==> config.mk <==
export PLATFORM = asap7
export DESIGN_NAME = seq_divider_flat
export DESIGN_NICKNAME = d
export VERILOG_FILES = /design/src/rtl/seq_divider_if.sv /design/src/rtl/seq_divider.sv /design/src/flat_wrapper.sv
export SDC_FILE = /design/constraint.sdc
export NUM_CORES = 1
export LEC_CHECK = 0
export CORE_MARGIN = 1
export CORE_UTILIZATION = 45
export CORNER = BC
export DETAILED_ROUTE_END_ITERATION = 8
export DONT_BUFFER_PORTS = 1
export GPL_ROUTABILITY_DRIVEN = 0
export PLACE_DENSITY_LB_ADDON = 0.2
export RECOVER_POWER = 25
export SLEW_MARGIN = 20
export SYNTH_ARGS = -nofsm -noshare
export SYNTH_HDL_FRONTEND = slang
export SYNTH_SLANG_ARGS = --single-unit
==> constraint.sdc <==
# times in ps, capacitances in fF
create_clock -name clk -period 230 [get_ports clk]
set_clock_uncertainty 15 [all_clocks]
set_input_delay 11.5 -clock clk [delete_from_list [all_inputs] [get_ports clk]]
set_output_delay 11.5 -clock clk [all_outputs]
set_load 0.5 [all_outputs]
==> src/rtl/seq_divider_if.sv <==
// Operand/result handshake bundle for the sequential divider.
// The master drives operands and result acceptance; the slave (divider) returns results.
interface seq_divider_if #(
    parameter int DW = 8,
    parameter int VW = 4
);
    logic          in_valid;
    logic          in_ready;
    logic [DW-1:0] dividend;
    logic [VW-1:0] divisor;
    logic          out_valid;
    logic          out_ready;
    logic [DW-1:0] quotient;
    logic [VW-1:0] remainder;
    logic          div_by_zero;

    modport master (
        output in_valid, dividend, divisor, out_ready,
        input  in_ready, out_valid, quotient, remainder, div_by_zero
    );

    modport slave (
        input  in_valid, dividend, divisor, out_ready,
        output in_ready, out_valid, quotient, remainder, div_by_zero
    );
endinterface

==> src/rtl/seq_divider.sv <==
// Multi-cycle unsigned restoring divider, one quotient bit per cycle, MSB first.
// state | meaning
// IDLE  | ready for operands; capture on in_valid
// BUSY  | one restoring step per cycle, DW steps in total
// DONE  | result presented until out_ready
module seq_divider #(
    parameter int DW = 8,
    parameter int VW = 4
) (
    input  logic         clk,
    input  logic         rst_n,
    seq_divider_if.slave bus
);
    localparam int CW = $clog2(DW + 1);

    typedef enum logic [1:0] {
        IDLE = 2'd0,
        BUSY = 2'd1,
        DONE = 2'd2
    } state_t;

    state_t        state;
    state_t        state_nxt;

    logic [CW-1:0] cnt;
    logic [DW-1:0] work;
    logic [VW-1:0] dvs;
    logic [VW-1:0] rem;

    logic [DW-1:0] quo_q;
    logic [VW-1:0] rem_q;
    logic          dbz_q;

    logic [VW:0]   partial;
    logic          take;
    logic [VW-1:0] rem_step;
    logic [DW-1:0] work_step;
    logic          last_step;

    // Dividend bits shift out of the top of work while quotient bits shift into the bottom.
    always_comb begin
        partial   = {rem, work[DW-1]};
        take      = (partial >= {1'b0, dvs});
        rem_step  = take ? (partial[VW-1:0] - dvs) : partial[VW-1:0];
        work_step = {work[DW-2:0], take};
        last_step = (cnt == CW'(1));
    end

    always_ff @(posedge clk or negedge rst_n) begin
        if (!rst_n) begin
            state <= IDLE;
        end else begin
            state <= state_nxt;
        end
    end

    always_comb begin
        state_nxt = state;
        case (state)
            IDLE: begin
                if (bus.in_valid) begin
                    state_nxt = (bus.divisor == '0) ? DONE : BUSY;
                end
            end
            BUSY: begin
                if (last_step) begin
                    state_nxt = DONE;
                end
            end
            DONE: begin
                if (bus.out_ready) begin
                    state_nxt = IDLE;
                end
            end
            default: state_nxt = IDLE;
        endcase
    end

    // Result registers load only when a new result is produced, so they hold across the handshake.
    always_ff @(posedge clk or negedge rst_n) begin
        if (!rst_n) begin
            cnt   <= '0;
            work  <= '0;
            dvs   <= '0;
            rem   <= '0;
            quo_q <= '0;
            rem_q <= '0;
            dbz_q <= 1'b0;
        end else begin
            case (state)
                IDLE: begin
                    if (bus.in_valid) begin
                        work <= bus.dividend;
                        dvs  <= bus.divisor;
                        rem  <= '0;
                        if (bus.divisor == '0) begin
                            cnt   <= '0;
                            quo_q <= '1;
                            rem_q <= '0;
                            dbz_q <= 1'b1;
                        end else begin
                            cnt <= CW'(DW);
                        end
                    end
                end
                BUSY: begin
                    work <= work_step;
                    rem  <= rem_step;
                    cnt  <= cnt - CW'(1);
                    if (last_step) begin
                        quo_q <= work_step;
                        rem_q <= rem_step;
                        dbz_q <= 1'b0;
                    end
                end
                default: begin
                end
            endcase
        end
    end

    assign bus.in_ready    = (state == IDLE);
    assign bus.out_valid   = (state == DONE);
    assign bus.quotient    = quo_q;
    assign bus.remainder   = rem_q;
    assign bus.div_by_zero = dbz_q;
endmodule

==> src/flat_wrapper.sv <==
// flat-port wrapper written by rule: the top's interface ports become plain ports
module seq_divider_flat 
#(
    parameter int DW = 8,
    parameter int VW = 4
)
  (clk, rst_n, bus_in_valid, bus_dividend, bus_divisor, bus_out_ready, bus_in_ready, bus_out_valid, bus_quotient, bus_remainder, bus_div_by_zero);
  seq_divider_if #(.DW(DW), .VW(VW)) bus_i ();
  input  logic clk;
  input  logic rst_n;
  input wire logic [$bits(bus_i.in_valid)-1:0] bus_in_valid;
  input wire logic [$bits(bus_i.dividend)-1:0] bus_dividend;
  input wire logic [$bits(bus_i.divisor)-1:0] bus_divisor;
  input wire logic [$bits(bus_i.out_ready)-1:0] bus_out_ready;
  output wire logic [$bits(bus_i.in_ready)-1:0] bus_in_ready;
  output wire logic [$bits(bus_i.out_valid)-1:0] bus_out_valid;
  output wire logic [$bits(bus_i.quotient)-1:0] bus_quotient;
  output wire logic [$bits(bus_i.remainder)-1:0] bus_remainder;
  output wire logic [$bits(bus_i.div_by_zero)-1:0] bus_div_by_zero;
  assign bus_i.in_valid = bus_in_valid;
  assign bus_i.dividend = bus_dividend;
  assign bus_i.divisor = bus_divisor;
  assign bus_i.out_ready = bus_out_ready;
  assign bus_in_ready = bus_i.in_ready;
  assign bus_out_valid = bus_i.out_valid;
  assign bus_quotient = bus_i.quotient;
  assign bus_remainder = bus_i.remainder;
  assign bus_div_by_zero = bus_i.div_by_zero;
  seq_divider #(.DW(DW), .VW(VW)) u_core (.clk(clk), .rst_n(rst_n), .bus(bus_i));
endmodule
==> asap7_excerpts/config.mk <==
# Some lines of asap7/config.mk
# The design's config.mk overrides what is set with ?=.
export DONT_USE_CELLS          = *x1p*_ASAP7* *xp*_ASAP7*
export DONT_USE_CELLS          += SDF* ICG*
export IO_PLACER_H             ?= M4
export IO_PLACER_V             ?= M5
export PLACE_DENSITY ?= 0.60
export MIN_ROUTING_LAYER       ?= M2
export MIN_CLK_ROUTING_LAYER   ?= M4
export MAX_ROUTING_LAYER       ?= M7
==> asap7_excerpts/tech.lef <==
# Some lines of asap7/lef/asap7_tech_1x_201209.lef
LAYER M1
  TYPE ROUTING ;
  DIRECTION VERTICAL ;
  PITCH 0.036 ;
  WIDTH 0.018 ;
END M1
LAYER M2
  TYPE ROUTING ;
  DIRECTION HORIZONTAL ;
  WIDTH 0.018 ;
  PITCH 0.045 0.036 ;
END M2
LAYER M3
  TYPE ROUTING ;
  DIRECTION VERTICAL ;
  PITCH 0.036 ;
  WIDTH 0.018 ;
END M3
LAYER M4
  TYPE ROUTING ;
  DIRECTION HORIZONTAL ;
  PITCH 0.048 ;
  WIDTH 0.024 ;
END M4
LAYER M5
  TYPE ROUTING ;
  DIRECTION VERTICAL ;
  PITCH 0.048 ;
  WIDTH 0.024 ;
END M5
LAYER M6
  TYPE ROUTING ;
  DIRECTION HORIZONTAL ;
  PITCH 0.064 ;
  WIDTH 0.032 ;
END M6
LAYER M7
  TYPE ROUTING ;
  DIRECTION VERTICAL ;
  PITCH 0.064 ;
  WIDTH 0.032 ;
  TYPE ROUTING ;
  DIRECTION VERTICAL ;
END M7
# Some lines of asap7/lef/asap7sc7p5t_28_R_1x_220121a.lef
SITE asap7sc7p5t
  CLASS CORE ;
  SIZE 0.054 BY 0.270 ;
END asap7sc7p5t
==> asap7_excerpts/setRC.tcl <==
# Some lines of asap7/setRC.tcl
# kohm/um and fF/um, for estimates until the routed wires are extracted.
set_layer_rc -layer M2 -resistance 4.62311E-02 -capacitance 1.84542E-01
set_layer_rc -layer M3 -resistance 3.63251E-02 -capacitance 1.53955E-01
set_layer_rc -layer M4 -resistance 2.03083E-02 -capacitance 1.89434E-01
set_layer_rc -layer M5 -resistance 1.93005E-02 -capacitance 1.71593E-01
set_layer_rc -layer M6 -resistance 1.18619E-02 -capacitance 1.76146E-01
set_layer_rc -layer M7 -resistance 1.25311E-02 -capacitance 1.47030E-01
set_wire_rc -signal -resistance 3.23151E-02 -capacitance 1.73323E-01
set_wire_rc -clock -resistance 5.13971E-02 -capacitance 1.44549E-01
==> asap7_excerpts/cells.lib <==
/* An excerpt, not the whole library; the values are those that the flow read. Cells: for some kinds
   of gate, the type with the most total area after synthesis of the first run. It also covers part
   of the worst setup path after synthesis of the first run. Some of that path's arcs have their
   delay table, with only the index points near the path's slews and loads. Where several tables fit
   an arc's edges, the slowest sets its delay; tables that set no delay on this path are left out.
   Further tables are examples, with their first few index points only. Units and nominal
   conditions, the same in each file, are given once. Everything else is left out. */
/* asap7/lib/NLDM/asap7sc7p5t_AO_RVT_FF_nldm_211120.lib.gz */
library (asap7sc7p5t_AO_RVT_FF_nldm_211120) {
  delay_model : table_lookup;
  capacitive_load_unit (1,ff);
  leakage_power_unit : "1pW";
  time_unit : "1ps";
  voltage_unit : "1V";
  nom_temperature : 0;
  nom_voltage : 0.77;
  operating_conditions (PVT_0P77V_0C) {
    process : 1;
    temperature : 0;
    voltage : 0.77;
  }
  lu_table_template (delay_template_7x7_x1) {
    variable_1 : input_net_transition;
    variable_2 : total_output_net_capacitance;
  }
  cell (AO21x1_ASAP7_75t_R) {
    area : 0.08748;
    pin (Y) {
      direction : output;
      function : "(A1 * A2) + (B)";
      timing () {
        related_pin : "A2";
        timing_sense : positive_unate;
        timing_type : combinational;
        cell_rise (delay_template_7x7_x1) {
          index_1 ("5, 10");
          index_2 ("0.72, 1.44");
          values ( \
            "12.3905, 14.6609", \
            "13.773, 16.0403" \
          );
        }
      }
    }
    pin (A1) {
      direction : input;
      capacitance : 0.620008;
    }
    pin (A2) {
      direction : input;
      capacitance : 0.634173;
    }
    pin (B) {
      direction : input;
      capacitance : 0.634463;
    }
  }
  cell (AOI21x1_ASAP7_75t_R) {
    area : 0.11664;
    leakage_power () {
      value : 80.7926;
    }
    pin (Y) {
      direction : output;
      function : "(!A1 * !B) + (!A2 * !B)";
    }
    pin (A1) {
      direction : input;
      capacitance : 1.23979;
    }
    pin (A2) {
      direction : input;
      capacitance : 1.08977;
    }
    pin (B) {
      direction : input;
      capacitance : 1.24162;
    }
  }
}
/* asap7/lib/NLDM/asap7sc7p5t_INVBUF_RVT_FF_nldm_220122.lib.gz */
library (asap7sc7p5t_INVBUF_RVT_FF_nldm_211120) {
  cell (INVx1_ASAP7_75t_R) {
    area : 0.04374;
    leakage_power () {
      value : 32.6162;
    }
    pin (Y) {
      direction : output;
      function : "!A";
    }
    pin (A) {
      direction : input;
      capacitance : 0.683716;
    }
  }
}
/* asap7/lib/NLDM/asap7sc7p5t_OA_RVT_FF_nldm_211120.lib.gz */
library (asap7sc7p5t_OA_RVT_FF_nldm_211120) {
  lu_table_template (delay_template_7x7_x1) {
    variable_1 : input_net_transition;
    variable_2 : total_output_net_capacitance;
  }
  cell (OA211x2_ASAP7_75t_R) {
    area : 0.11664;
    leakage_power () {
      value : 109.87;
    }
    pin (Y) {
      direction : output;
      function : "(A1 * B * C) + (A2 * B * C)";
    }
    pin (A1) {
      direction : input;
      capacitance : 0.541166;
    }
    pin (A2) {
      direction : input;
      capacitance : 0.570419;
    }
    pin (B) {
      direction : input;
      capacitance : 0.437017;
    }
    pin (C) {
      direction : input;
      capacitance : 0.447261;
    }
  }
  cell (OA21x2_ASAP7_75t_R) {
    area : 0.10206;
    pin (Y) {
      direction : output;
      function : "(A1 * B) + (A2 * B)";
      timing () {
        related_pin : "A2";
        timing_sense : positive_unate;
        timing_type : combinational;
        cell_rise (delay_template_7x7_x1) {
          index_1 ("10, 20, 40");
          index_2 ("1.44, 2.88");
          values ( \
            "16.5926, 19.1316", \
            "19.3188, 21.8512", \
            "23.0486, 25.6471" \
          );
        }
      }
    }
    pin (A1) {
      direction : input;
      capacitance : 0.618357;
    }
    pin (A2) {
      direction : input;
      capacitance : 0.64849;
    }
    pin (B) {
      direction : input;
      capacitance : 0.636321;
    }
  }
}
/* asap7/lib/NLDM/asap7sc7p5t_SIMPLE_RVT_FF_nldm_211120.lib.gz */
library (asap7sc7p5t_SIMPLE_RVT_FF_nldm_250407) {
  lu_table_template (delay_template_7x7) {
    variable_1 : input_net_transition;
    variable_2 : total_output_net_capacitance;
  }
  cell (AND2x2_ASAP7_75t_R) {
    area : 0.08748;
    cell_leakage_power : 91.3895;
    leakage_power () {
      value : 91.3895;
    }
    pin (Y) {
      direction : output;
      function : "(A * B)";
      timing () {
        related_pin : "A";
        timing_sense : positive_unate;
        timing_type : combinational;
        cell_fall (delay_template_7x7) {
          index_1 ("10, 20, 40");
          index_2 ("1.44, 2.88, 5.76");
          values ( \
            "16.4898, 18.7461, 22.5859", \
            "19.8157, 22.0731, 25.917", \
            "25.0816, 27.4386, 31.3662" \
          );
        }
      }
      timing () {
        related_pin : "B";
        timing_sense : positive_unate;
        timing_type : combinational;
        cell_rise (delay_template_7x7) {
          index_1 ("5, 10");
          index_2 ("1.44, 2.88");
          values ( \
            "14.5526, 17.064", \
            "16.0074, 18.5079" \
          );
        }
      }
    }
    pin (A) {
      direction : input;
      capacitance : 0.565527;
    }
    pin (B) {
      direction : input;
      capacitance : 0.577011;
    }
  }
  cell (FAx1_ASAP7_75t_R) {
    area : 0.20412;
    pin (CON) {
      direction : output;
      function : "(!A * !B) + (!A * !CI) + (!B * !CI)";
      timing () {
        related_pin : "CI";
        timing_sense : negative_unate;
        timing_type : combinational;
        when : "(!A * B)";
        cell_rise (delay_template_7x7) {
          index_1 ("5, 10, 20");
          index_2 ("0.72, 1.44");
          values ( \
            "13.4748, 17.357", \
            "14.9002, 18.8075", \
            "17.9819, 21.8717" \
          );
        }
      }
    }
    pin (SN) {
      direction : output;
      function : "(A * B * !CI) + (A * !B * CI) + (!A * B * CI) + (!A * !B * !CI)";
    }
    pin (A) {
      direction : input;
      capacitance : 2.04328;
    }
    pin (B) {
      direction : input;
      capacitance : 2.24198;
    }
    pin (CI) {
      direction : input;
      capacitance : 1.65129;
    }
  }
  cell (XNOR2x2_ASAP7_75t_R) {
    area : 0.16038;
    pin (Y) {
      direction : output;
      function : "(A * B) + (!A * !B)";
      timing () {
        related_pin : "B";
        timing_sense : non_unate;
        timing_type : combinational;
        cell_rise (delay_template_7x7) {
          index_1 ("5, 10");
          index_2 ("1.44, 2.88");
          values ( \
            "20.2804, 22.5535", \
            "21.748, 24.0141" \
          );
        }
      }
    }
    pin (A) {
      direction : input;
      capacitance : 1.08224;
    }
    pin (B) {
      direction : input;
      capacitance : 1.01434;
    }
  }
}
/* asap7/lib/NLDM/asap7sc7p5t_SEQ_RVT_FF_nldm_220123.lib */
library (asap7sc7p5t_SEQ_RVT_FF_nldm_220123) {
  lu_table_template (delay_template_7x7) {
    variable_1 : input_net_transition;
    variable_2 : total_output_net_capacitance;
  }
  power_lut_template (passive_power_template_7x1) {
    variable_1 : input_transition_time;
  }
  cell (DFFASRHQNx1_ASAP7_75t_R) {
    area : 0.37908;
    leakage_power () {
      value : 190.671;
    }
    pin (QN) {
      direction : output;
      function : "IQN";
      timing () {
        related_pin : "CLK";
        timing_sense : non_unate;
        timing_type : rising_edge;
        cell_fall (delay_template_7x7) {
          index_1 ("5, 10");
          index_2 ("1.44, 2.88, 5.76, 11.52");
          values ( \
            "40.4407, 46.7566, 56.3899, 71.9257", \
            "41.9779, 48.2945, 57.9249, 73.4601" \
          );
        }
      }
    }
    pin (CLK) {
      direction : input;
      capacitance : 0.503152;
      internal_power () {
        when : "(!D * !RESETN * !SETN * !QN)";
        rise_power (passive_power_template_7x1) {
          index_1 ("5, 10");
          values ( \
            "0.3345, 0.32966" \
          );
        }
      }
    }
    pin (D) {
      direction : input;
      capacitance : 0.623429;
    }
    pin (RESETN) {
      direction : input;
      capacitance : 0.802909;
    }
    pin (SETN) {
      direction : input;
      capacitance : 1.16446;
    }
    ff (IQN,IQNN) {
      clear : "!SETN";
      clocked_on : "CLK";
      next_state : "!D";
      preset : "!RESETN";
    }
  }
}
## The excerpt's cells in the synthesized netlist of the first run

Instances and area:

| library cell | count | area (um^2) |
|---|---|---|
| DFFASRHQNx1 | 35 | 13.268 |
| AOI21x1 | 18 | 2.100 |
| OA211x2 | 12 | 1.400 |
| INVx1 | 27 | 1.181 |
| AND2x2 | 12 | 1.050 |
| AO21x1 | 11 | 0.962 |
| OA21x2 | 5 | 0.510 |
| XNOR2x2 | 2 | 0.321 |
| FAx1 | 1 | 0.204 |
| other types (20) | 65 | 6.386 |
| all cells | 188 | 27.381 |

## Slew, load and delay along the worst setup path after synthesis of the first run

Ideal clock, no wire load.

- Path type: register to register
- Launch clock arrival: 0.0 ps

Arc by arc:

| library cell | timing arc | edge in and out | slew at the input (ps) | output load (fF) | cell delay (ps) | arrival at the output (ps) |
|---|---|---|---|---|---|---|
| DFFASRHQNx1 | CLK -> QN | rise -> fall | 0.0 | 4.26 | 49.8 | 49.8 |
| AND2x2 | A -> Y | fall -> fall | 33.4 | 1.65 | 23.7 | 73.5 |
| FAx1 | CI -> CON | fall -> rise | 8.6 | 1.01 | 16.1 | 89.6 |
| XNOR2x2 | B -> Y | rise -> fall | 30.7 | 0.92 | 28.1 | 117.7 |
| XNOR2x2 | B -> Y | fall -> rise | 7.5 | 0.58 | 19.7 | 137.4 |
| AND2x2 | B -> Y | rise -> rise | 6.6 | 0.63 | 13.6 | 151.0 |
| AO21x1 | A2 -> Y | rise -> rise | 6.2 | 1.28 | 14.5 | 165.5 |
| OA21x2 | A2 -> Y | rise -> rise | 11.0 | 0.62 | 15.4 | 180.9 |

- Arrival time: 180.9 ps
- Required time: 200.3 ps
- Slack: 19.4 ps

==> results of run 1 <==
logic make-up after synthesis:
group / share of synthesized area [%]
DFF: 48.5
adders and majority gates: 0.745
xor gates and xnor gates: 1.76
AOI/OAI and AO/OA: 25.3
other: 0.160
buffers and inverters: 7.08
and+or+nand+nor: 16.5
how the worst max path moves through the flow:
stage | from | to | slack, ps | depth (start not counted)
2_1_floorplan | u_core.work[7] | u_core.bus.remainder[2] | 19 | 7
3_3_place_gp | u_core.dvs[0] | u_core.bus.remainder[2] | 21 | 8
3_5_place_dp | u_core.dvs[0] | u_core.bus.remainder[2] | 18 | 8
4_1_cts | u_core.dvs[0] | u_core.work[0] | 8 | 8
5_1_grt | u_core.dvs[0] | u_core.work[0] | 0.7 | 8
6_report | u_core.dvs[0] | u_core.work[0] | 5 | 8
per-layer routing:
metal | share of wire (%) | global-route usage (%) | vias up
M1 | - | - | 788
M2 | 38 | 14.5 | 1126
M3 | 48 | 12.5 | 89
M4 | 9.0 | 2.39 | 20
M5 | 4.0 | 2.58 | 0
M6 | 0 | 0 | 0
M7 | 0 | 0 | -
critical path, stage by stage, from the launching register on:
cell and delay (ps):
DFFASRHQNx1 54, INVx2 9, OA211x2 31, AO211x2 24, OA21x2 23, AO221x1 22
BUFx2 15, OAI21x1 5, BUFx2 15
stage by stage:
| stage | hold WS, ps | setup WS, ps | util, % | cells | power [mW] |
|---|---|---|---|---|---|
| 5_1_grt | 3.34 | 0.742 | 59.4 | 335 | 1.36 |
| 2_1_floorplan | -20.4 | 19.4 | - | 222 | 1.06 |
| 3_5_place_dp | -19.6 | 18.3 | 52.2 | 277 | 1.12 |
| 6_report | 3.18 | 4.56 | 59.4 | 335 | 1.31 |
| 3_3_place_gp | -19.4 | 20.6 | 52.2 | 277 | 1.12 |
| 4_1_cts | 3.35 | 7.72 | 59.4 | 335 | 1.31 |
layout make-up:
| type | count | share of cell area, % |
|---|---|---|
| well taps | 56 | 4.71 |
| inverters | 30 | 3.95 |
| clock buffers | 5 | 1.05 |
| flip-flops and latches | 35 | 38.2 |
| multi-input cells | 115 | 35.0 |
| tie cells | 35 | 4.41 |
| repair buffers | 56 | 12.0 |
| clock inverters | 3 | 0.672 |
power by group through the flow:
| stage | clock (mW) | combinational, mW | sequential, mW |
|---|---|---|---|
| final | 0.123 | 0.715 | 0.470 |
| after global placement | 0 | 0.639 | 0.477 |
| after global routing | 0.131 | 0.752 | 0.477 |
| after CTS | 0.123 | 0.717 | 0.470 |
| after floorplan | 0 | 0.586 | 0.470 |
| after detailed placement | 0 | 0.645 | 0.478 |
sequential cells by signal (all words and copies together), names as in the netlist:
name and cells:
u_core.bus.div_by_zero 1, u_core.bus.quotient 8, u_core.bus.remainder 4, u_core.cnt 4
u_core.dvs 4, u_core.rem 4, u_core.state 2, u_core.work 8
timing repair:
item,in CTS,in global routing
setup endpoints to repair,0,0
hold endpoints to repair,58,0
setup buffers,0,0
hold buffers,50,0
synth_stat cells, drive strengths merged:
cell | instances | share of area [%]
DFFASRHQN | 35 | 48
INV | 30 | 5.0
AOI21 | 18 | 7.7
AND2 | 12 | 3.8
NAND2 | 12 | 3.8
OA211 | 12 | 5.1
AND3 | 11 | 3.5
AO21 | 11 | 3.5
BUF | 7 | 2.1
OAI21 | 6 | 2.6
AO32 | 5 | 2.1
OA21 | 5 | 1.9
OR3 | 5 | 1.6
AND4 | 3 | 1.1
NOR2 | 2 | 0.64
OR4 | 2 | 0.75
OR5 | 2 | 0.85
XNOR2 | 2 | 1.2
AO211 | 1 | 0.85
AO221 | 1 | 0.53
AO22 | 1 | 0.48
AOI211 | 1 | 0.64
FA | 1 | 0.75
OR2 | 1 | 0.32
TIEHI | 1 | 0.16
XOR2 | 1 | 0.59
==> impl_metrics.csv, run 1 <==
group,metric,value,unit
floorplan,die_width,9.80,um
detailed_routing,firstDrtPassIters,2,
clocking,clk_latency,40,ps
detailed_routing,dr.first_iter.drc_count,52,
floorplan,die_area,96.0,um^2
grt,grt_pass1_wl,805,um
clocking,ctsLongestPathBuffers,2,
detailed_routing,drc_errors,0,
final_layout,diodes,0,
power_and_ir_drop,switchingPower,547,uW
critical_path,crit_arrival,237,ps
detailed_routing,via_count,2023,
critical_path,setup.worst_path.class,"reg -> reg",
final_layout,syn_to_final_growth,26.7,%
critical_path,start_kind,"flip-flop",
yosys,ys_seq_area_share,48.5,%
final_layout,drive_above_1_share,36.2,%
status,status,"finished, final reports clean",
critical_path,crit_required,242,ps
grt,grt_util_all_layers,6.53,%
placement,postPlaceCellArea,30.5,um^2
hold_path,hold_depth,5,
final_layout,final_common_cell,"BUFx2",
hold_path,worstHoldStart,"bus_divisor[3]",
clocking,cts-root-buf,"BUFx2",
timing,max_slew.worst_pin.slew,117,ps
placement,port_buffers,0,
yosys,syn_area,27.4,um^2
timing,fin_crit_sh,98.0,%
power_and_ir_drop,power_density,37700,nW/um^2
detailed_routing,wl_m4,45,um
clocking,htreeDepth,2,
grt,grt_pass1_vias,1850,
final_layout,final_area,34.7,um^2
yosys,yosysUniqueCellTypes,29,
floorplan,core_area,58.4,um^2
critical_path,rr_worst_depth,8,
critical_path,rr_endpoint,"u_core.work[0]",
detailed_routing,ant_nets,0,
timing,tns,0,ps
power_and_ir_drop,leakage,16.6,nW
yosys,ys_ff_latch,35,
power_and_ir_drop,p_int,761,uW
detailed_routing,viasPerCell,6.04,
yosys,syn_inst,188,
detailed_routing,m2_length,191,um
power_and_ir_drop,comb_power_share,54.6,%
clocking,clkSinkCount,35,
final_layout,regArea,13.3,um^2
detailed_routing,m3_length,241,um
yosys,yosysWarnings,1,
timing,rsz0062_at_grt,"no",
clocking,clk_transition_reported_paths,28,ps
timing,final-hold-violation-count,0,
power_and_ir_drop,power_switching_share,41.8,%
timing,timing.fmax,4440,MHz
clocking,cts_tree,"built",
power_and_ir_drop,ir_drop,8.17,mV
final_layout,fill_cells,334,
clocking,ctsResizeCount,0,
flow_run,cap_violations,0,
clocking,cts_inserted_buffers,5,
timing,max-slew-margin-rel,63.6,%
final_layout,layout_common_cells,"BUFx2, DFFASRHQNx1, TIEHIx1",
grt,grt-ovfl-total,0,
final_layout,multiInputGateArea,12.1,um^2
critical_path,cp_max_fo,6,
detailed_routing,drt_wl_total,499,um
critical_path,endpoint_kind,"flip-flop",
floorplan,rows,28,
yosys,synth.avg_cell_area,0.146,um^2
critical_path,regToRegStartpoint,"u_core.dvs[0]",
power_and_ir_drop,seqPwrFrac,35.9,%
final_layout,fin_nets,295,
floorplan,die_h,9.80,um
timing,setup_viol,0,
hold_path,holdPathEnd,"u_core.dvs[3]",
detailed_routing,wl_per_cell,1.49,um
timing,slew_viol_final,0,
power_and_ir_drop,p_clk_share,9.4,%
placement,hpwlAfterDp,363,um
floorplan,boundaryPins,31,
grt,grt_max_degree,36,
floorplan,start_util,46.9,%
timing,period_needed,225,ps
critical_path,ff2ff_setup_slack,5,ps
hold_path,hold_path_class,"in -> reg",
(Power assumes the default switching activity.)
==> run 2: changes to the inputs <==
Settings changed: PLACE_DENSITY_LB_ADDON 0.2 to not set.
==> impl_metrics.csv, run 2 (synthesis gave the netlist of run 1 again) <==
group,metric,value,unit
timing,tns,0,ps
clocking,clk_latency,40,ps
power_and_ir_drop,power,1.36,mW
timing,timing.final.ws_setup,7.13,ps
grt,grt_pass1_vias,2054,
timing,setup_viol,0,
detailed_routing,wl_m4,55,um
final_layout,fin_util,59.8,%
final_layout,layout_common_cells,"BUFx2, DFFASRHQNx1, TIEHIx1",
timing,max_slew.worst_pin.slew,111,ps
detailed_routing,ant_nets,0,
detailed_routing,viasPerCell,6.04,
floorplan,die_h,9.80,um
floorplan,die_area,96.0,um^2
clocking,clk_transition_reported_paths,26,ps
power_and_ir_drop,ir_drop,7.32,mV
critical_path,start_kind,"flip-flop",
power_and_ir_drop,leakage,16.8,nW
timing,slew_viol_final,0,
final_layout,finalNonFillerCells,336,
timing,final-hold-violation-count,0,
clocking,clkSinkCount,35,
clocking,cts_inserted_buffers,5,
floorplan,die_width,9.80,um
clocking,cts_setup_buffers,0,
placement,postPlaceCellArea,30.6,um^2
timing,period_needed,223,ps
status,status,"finished, final reports clean",
power_and_ir_drop,power_density,38900,nW/um^2
hold_path,hold_depth,4,
hold_path,hold_path_class,"in -> reg",
placement,placedCellCount,278,
floorplan,rows,28,
final_layout,syn_to_final_growth,27.5,%
critical_path,rr_worst_depth,7,
grt,grt_pass1_wl,918,um
final_layout,fill_cells,338,
clocking,cts-root-buf,"BUFx2",
final_layout,fin_nets,296,
grt,grt_max_degree,36,
critical_path,ff2ff_setup_slack,7,ps
detailed_routing,drt_wl_total,529,um
critical_path,setup.worst_path.class,"reg -> reg",
grt,grt_util_all_layers,7.31,%
floorplan,boundaryPins,31,
placement,hpwlAfterDp,386,um
timing,timing.fmax,4490,MHz
timing,hold_slack,3.26,ps
timing,fin_crit_sh,96.9,%
critical_path,crit_required,243,ps
detailed_routing,wl_per_cell,1.57,um
placement,dp_slack,18.5,ps
grt,grt-ovfl-total,0,
detailed_routing,firstDrtPassIters,3,
clocking,htreeDepth,2,
floorplan,start_util,46.9,%
final_layout,diodes,0,
flow_run,cap_violations,0,
timing,max-slew-margin-rel,65.4,%
critical_path,crit_arrival,236,ps
final_layout,drive_above_1_share,36.8,%
clocking,cts_tree,"built",
detailed_routing,dr.max_layer_used,"M5",
floorplan,core_area,58.4,um^2
critical_path,cp_max_fo,6,
detailed_routing,via_count,2029,
detailed_routing,drc_errors,0,
detailed_routing,m3_length,274,um
final_layout,final_common_cell,"BUFx2",
clocking,ctsLongestPathBuffers,2,
detailed_routing,m2_length,180,um
final_layout,final_area,34.9,um^2
placement,port_buffers,0,
timing,rsz0062_at_grt,"no",
detailed_routing,dr.first_iter.drc_count,38,
critical_path,endpoint_kind,"flip-flop",
[run 2: final timing paths]
check	startpoint	to
max reg2reg	u_core.rem[0]	u_core.work[0]
min reg2reg	u_core.bus.quotient[0]	u_core.bus.quotient[0]
min in group asynchronous	rst_n	u_core.work[1]
max	u_core.rem[0]	u_core.work[0]
max in group asynchronous	rst_n	u_core.dvs[2]
min	bus_in_valid	u_core.rem[3]
[run 2: area by class of cell]
type	count	area, um^2	area share [%]
well taps	56	1.63	4.68
flip-flops and latches	35	13.3	38.0
multi-input cells	115	12.2	34.9
repair buffers	57	4.32	12.4
tie cells	35	1.53	4.39
clock inverters	3	0.233	0.668
clock buffers	5	0.365	1.04
inverters	30	1.37	3.93
[run 2: report_power, final]
| part | internal, mW | switching [mW] |
|---|---|---|
| combinational | 0.379 | 0.388 |
| sequential | 0.375 | 0.0926 |
| clock | 0.0371 | 0.0863 |
[run 2: critical path: stages (launching register included)]
cell	delay [ps]
DFFASRHQNx1	57
OA211x2	37
AO211x2	24
OA21x2	23
AO221x1	22
BUFx2	14
OAI21x1	5
BUFx2	14
[run 2: routing by layer]
metal | vias up | track usage, %
M7 | - | 0
M3 | 119 | 15.4
M5 | 0 | 2.31
M6 | 0 | 0
M1 | 790 | -
M2 | 1098 | 15.3
M4 | 22 | 2.51
[run 2: timing repair]
item / 4_1_cts / 5_1_grt
gates resized for setup: 0 / 1
hold buffers: 50 / 0
hold endpoints to repair: 58 / 0
setup endpoints to repair: 0 / 7
==> run 3: changes to the inputs <==
Settings changed: PLACE_DENSITY set to 0.7.
==> impl_metrics.csv, run 3 (synthesis gave the netlist of run 1 again) <==
group,metric,value,unit
status,status,"finished, final reports clean",
detailed_routing,ant_nets,0,
clocking,clkSinkCount,35,
placement,port_buffers,0,
final_layout,final_area,35.1,um^2
floorplan,core_area,58.4,um^2
flow_run,cap_violations,0,
grt,grt_pass1_vias,1892,
floorplan,die_area,96.0,um^2
critical_path,cp_max_fo,6,
detailed_routing,drc_errors,0,
critical_path,crit_required,242,ps
floorplan,start_util,46.9,%
power_and_ir_drop,power_density,39300,nW/um^2
timing,hold_slack,3.58,ps
final_layout,syn_to_final_growth,28.2,%
detailed_routing,drt_wl_total,511,um
hold_path,hold_depth,5,
timing,final-hold-violation-count,0,
clocking,clk_transition_reported_paths,26,ps
detailed_routing,wl_per_cell,1.52,um
clocking,cts-root-buf,"BUFx2",
floorplan,die_width,9.80,um
placement,hpwlAfterDp,358,um
placement,postPlaceCellArea,30.5,um^2
final_layout,diodes,0,
floorplan,die_h,9.80,um
critical_path,critPathBufInv,3,
grt,grt-ovfl-total,0,
timing,setup_viol,0,
critical_path,start_kind,"flip-flop",
critical_path,cp.depth,8,
clocking,cts_tree,"built",
timing,tns,0,ps
timing,slew_viol_final,0,
clocking,clk_latency,40,ps
detailed_routing,dr.first_iter.drc_count,69,
critical_path,critPathTopFamily,"compound AO/OA/AOI/OAI gates",
final_layout,drive_above_1_share,37.0,%
critical_path,critPathSlowestCell,"DFFASRHQNx1",
critical_path,crit_arrival,238,ps
floorplan,boundaryPins,31,
timing,max_slew.worst_pin.slew,109,ps
grt,grt_max_degree,36,
clocking,htreeDepth,2,
detailed_routing,firstDrtPassIters,3,
detailed_routing,viasPerCell,5.99,
critical_path,setup.worst_path.class,"reg -> reg",
clocking,ctsLongestPathBuffers,2,
critical_path,worstPathCellList,"INVx2, OA211x2, AO211x2, OA21x2, AO221x1, BUFx2, OAI21x1, BUFx2",
clocking,cts_inserted_buffers,5,
grt,grt_util_all_layers,6.84,%
power_and_ir_drop,ir_drop,7.34,mV
hold_path,hold_path_class,"in -> reg",
critical_path,cpMostUsedCell,"BUFx2",
detailed_routing,via_count,2019,
timing,period_needed,226,ps
power_and_ir_drop,leakage,17.0,nW
final_layout,final_common_cell,"BUFx2",
timing,fin_crit_sh,98.4,%
timing,timing.fmax,4420,MHz
critical_path,endpoint_kind,"flip-flop",
timing,rsz0062_at_grt,"no",
floorplan,rows,28,
final_layout,layout_common_cells,"BUFx2, DFFASRHQNx1, TIEHIx1",
grt,grt_pass1_wl,844,um
critical_path,rr_worst_depth,8,
power_and_ir_drop,power,1.38,mW
final_layout,fin_nets,297,
critical_path,slowest_delay,53,ps
timing,max-slew-margin-rel,66.1,%
==> run 3: worst min-delay path: stages <==
cell and delay (ps):
BUFx2 11, AND2x2 14, BUFx2 12, AO21x1 12, BUFx2 12
==> run 3: power breakdown <==
part / total, mW / switching [mW] / internal (mW)
Sequential: 0.466 / 0.0920 / 0.374
Clock: 0.150 / 0.0854 / 0.0649
Combinational: 0.763 / 0.384 / 0.379
Total: 1.38 / 0.562 / 0.818
==> run 3: metrics by stage <==
| step | utilization (%) | instances | setup WS (ps) |
|---|---|---|---|
| after floorplan | - | 222 | 19.4 |
| after global placement | 52.2 | 277 | 21.0 |
| after detailed placement | 52.2 | 277 | 18.6 |
| after CTS | 59.7 | 335 | 4.93 |
| after global routing | 60.1 | 337 | 0.0789 |
| final | 60.1 | 337 | 3.71 |
==> run 3: cell type report <==
class                   instances  area (um^2)
inverters                      30         1.37
well taps                      56         1.63
repair buffers                 58         4.34
clock buffers                   6        0.598
tie cells                      35         1.53
flip-flops and latches         35         13.3
fillers                       337         23.3
clock inverters                 2        0.175
multi-input cells             115         12.2
==> run 3: layer usage <==
layer / track usage (%) / part of all wire, % / routed length, um / vias to the layer above
M3: 13.2 / 49 / 250 / 97
M1: - / - / - / 792
M4: 2.76 / 9.2 / 47 / 16
M5: 2.53 / 3.1 / 16 / 0
M7: 0 / 0 / 0 / -
M2: 15.1 / 38 / 196 / 1114
M6: 0 / 0 / 0 / 0
==> run 3: path summary, 6_finish.rpt <==
| kind | startpoint | endpoint | slack [ps] |
|---|---|---|---|
| setup / recovery | u_core.dvs[0] | u_core.work[0] | 4 |
| hold / removal | bus_divisor[3] | u_core.dvs[3] | 4 |
| min in group asynchronous | rst_n | u_core.work[0] | 8 |
| hold reg to reg | u_core.bus.quotient[3] | u_core.bus.quotient[3] | 25 |
| setup reg to reg | u_core.dvs[0] | u_core.work[0] | 4 |
| max in group asynchronous | rst_n | u_core.rem[3] | 169 |
==> run 3: what timing repair did <==
item	4_1_cts	5_1_grt
gates resized for setup	0	1
setup buffers	0	2
hold buffers	50	0
setup endpoints to repair	0	8
endpoints found under the hold margin	57	0
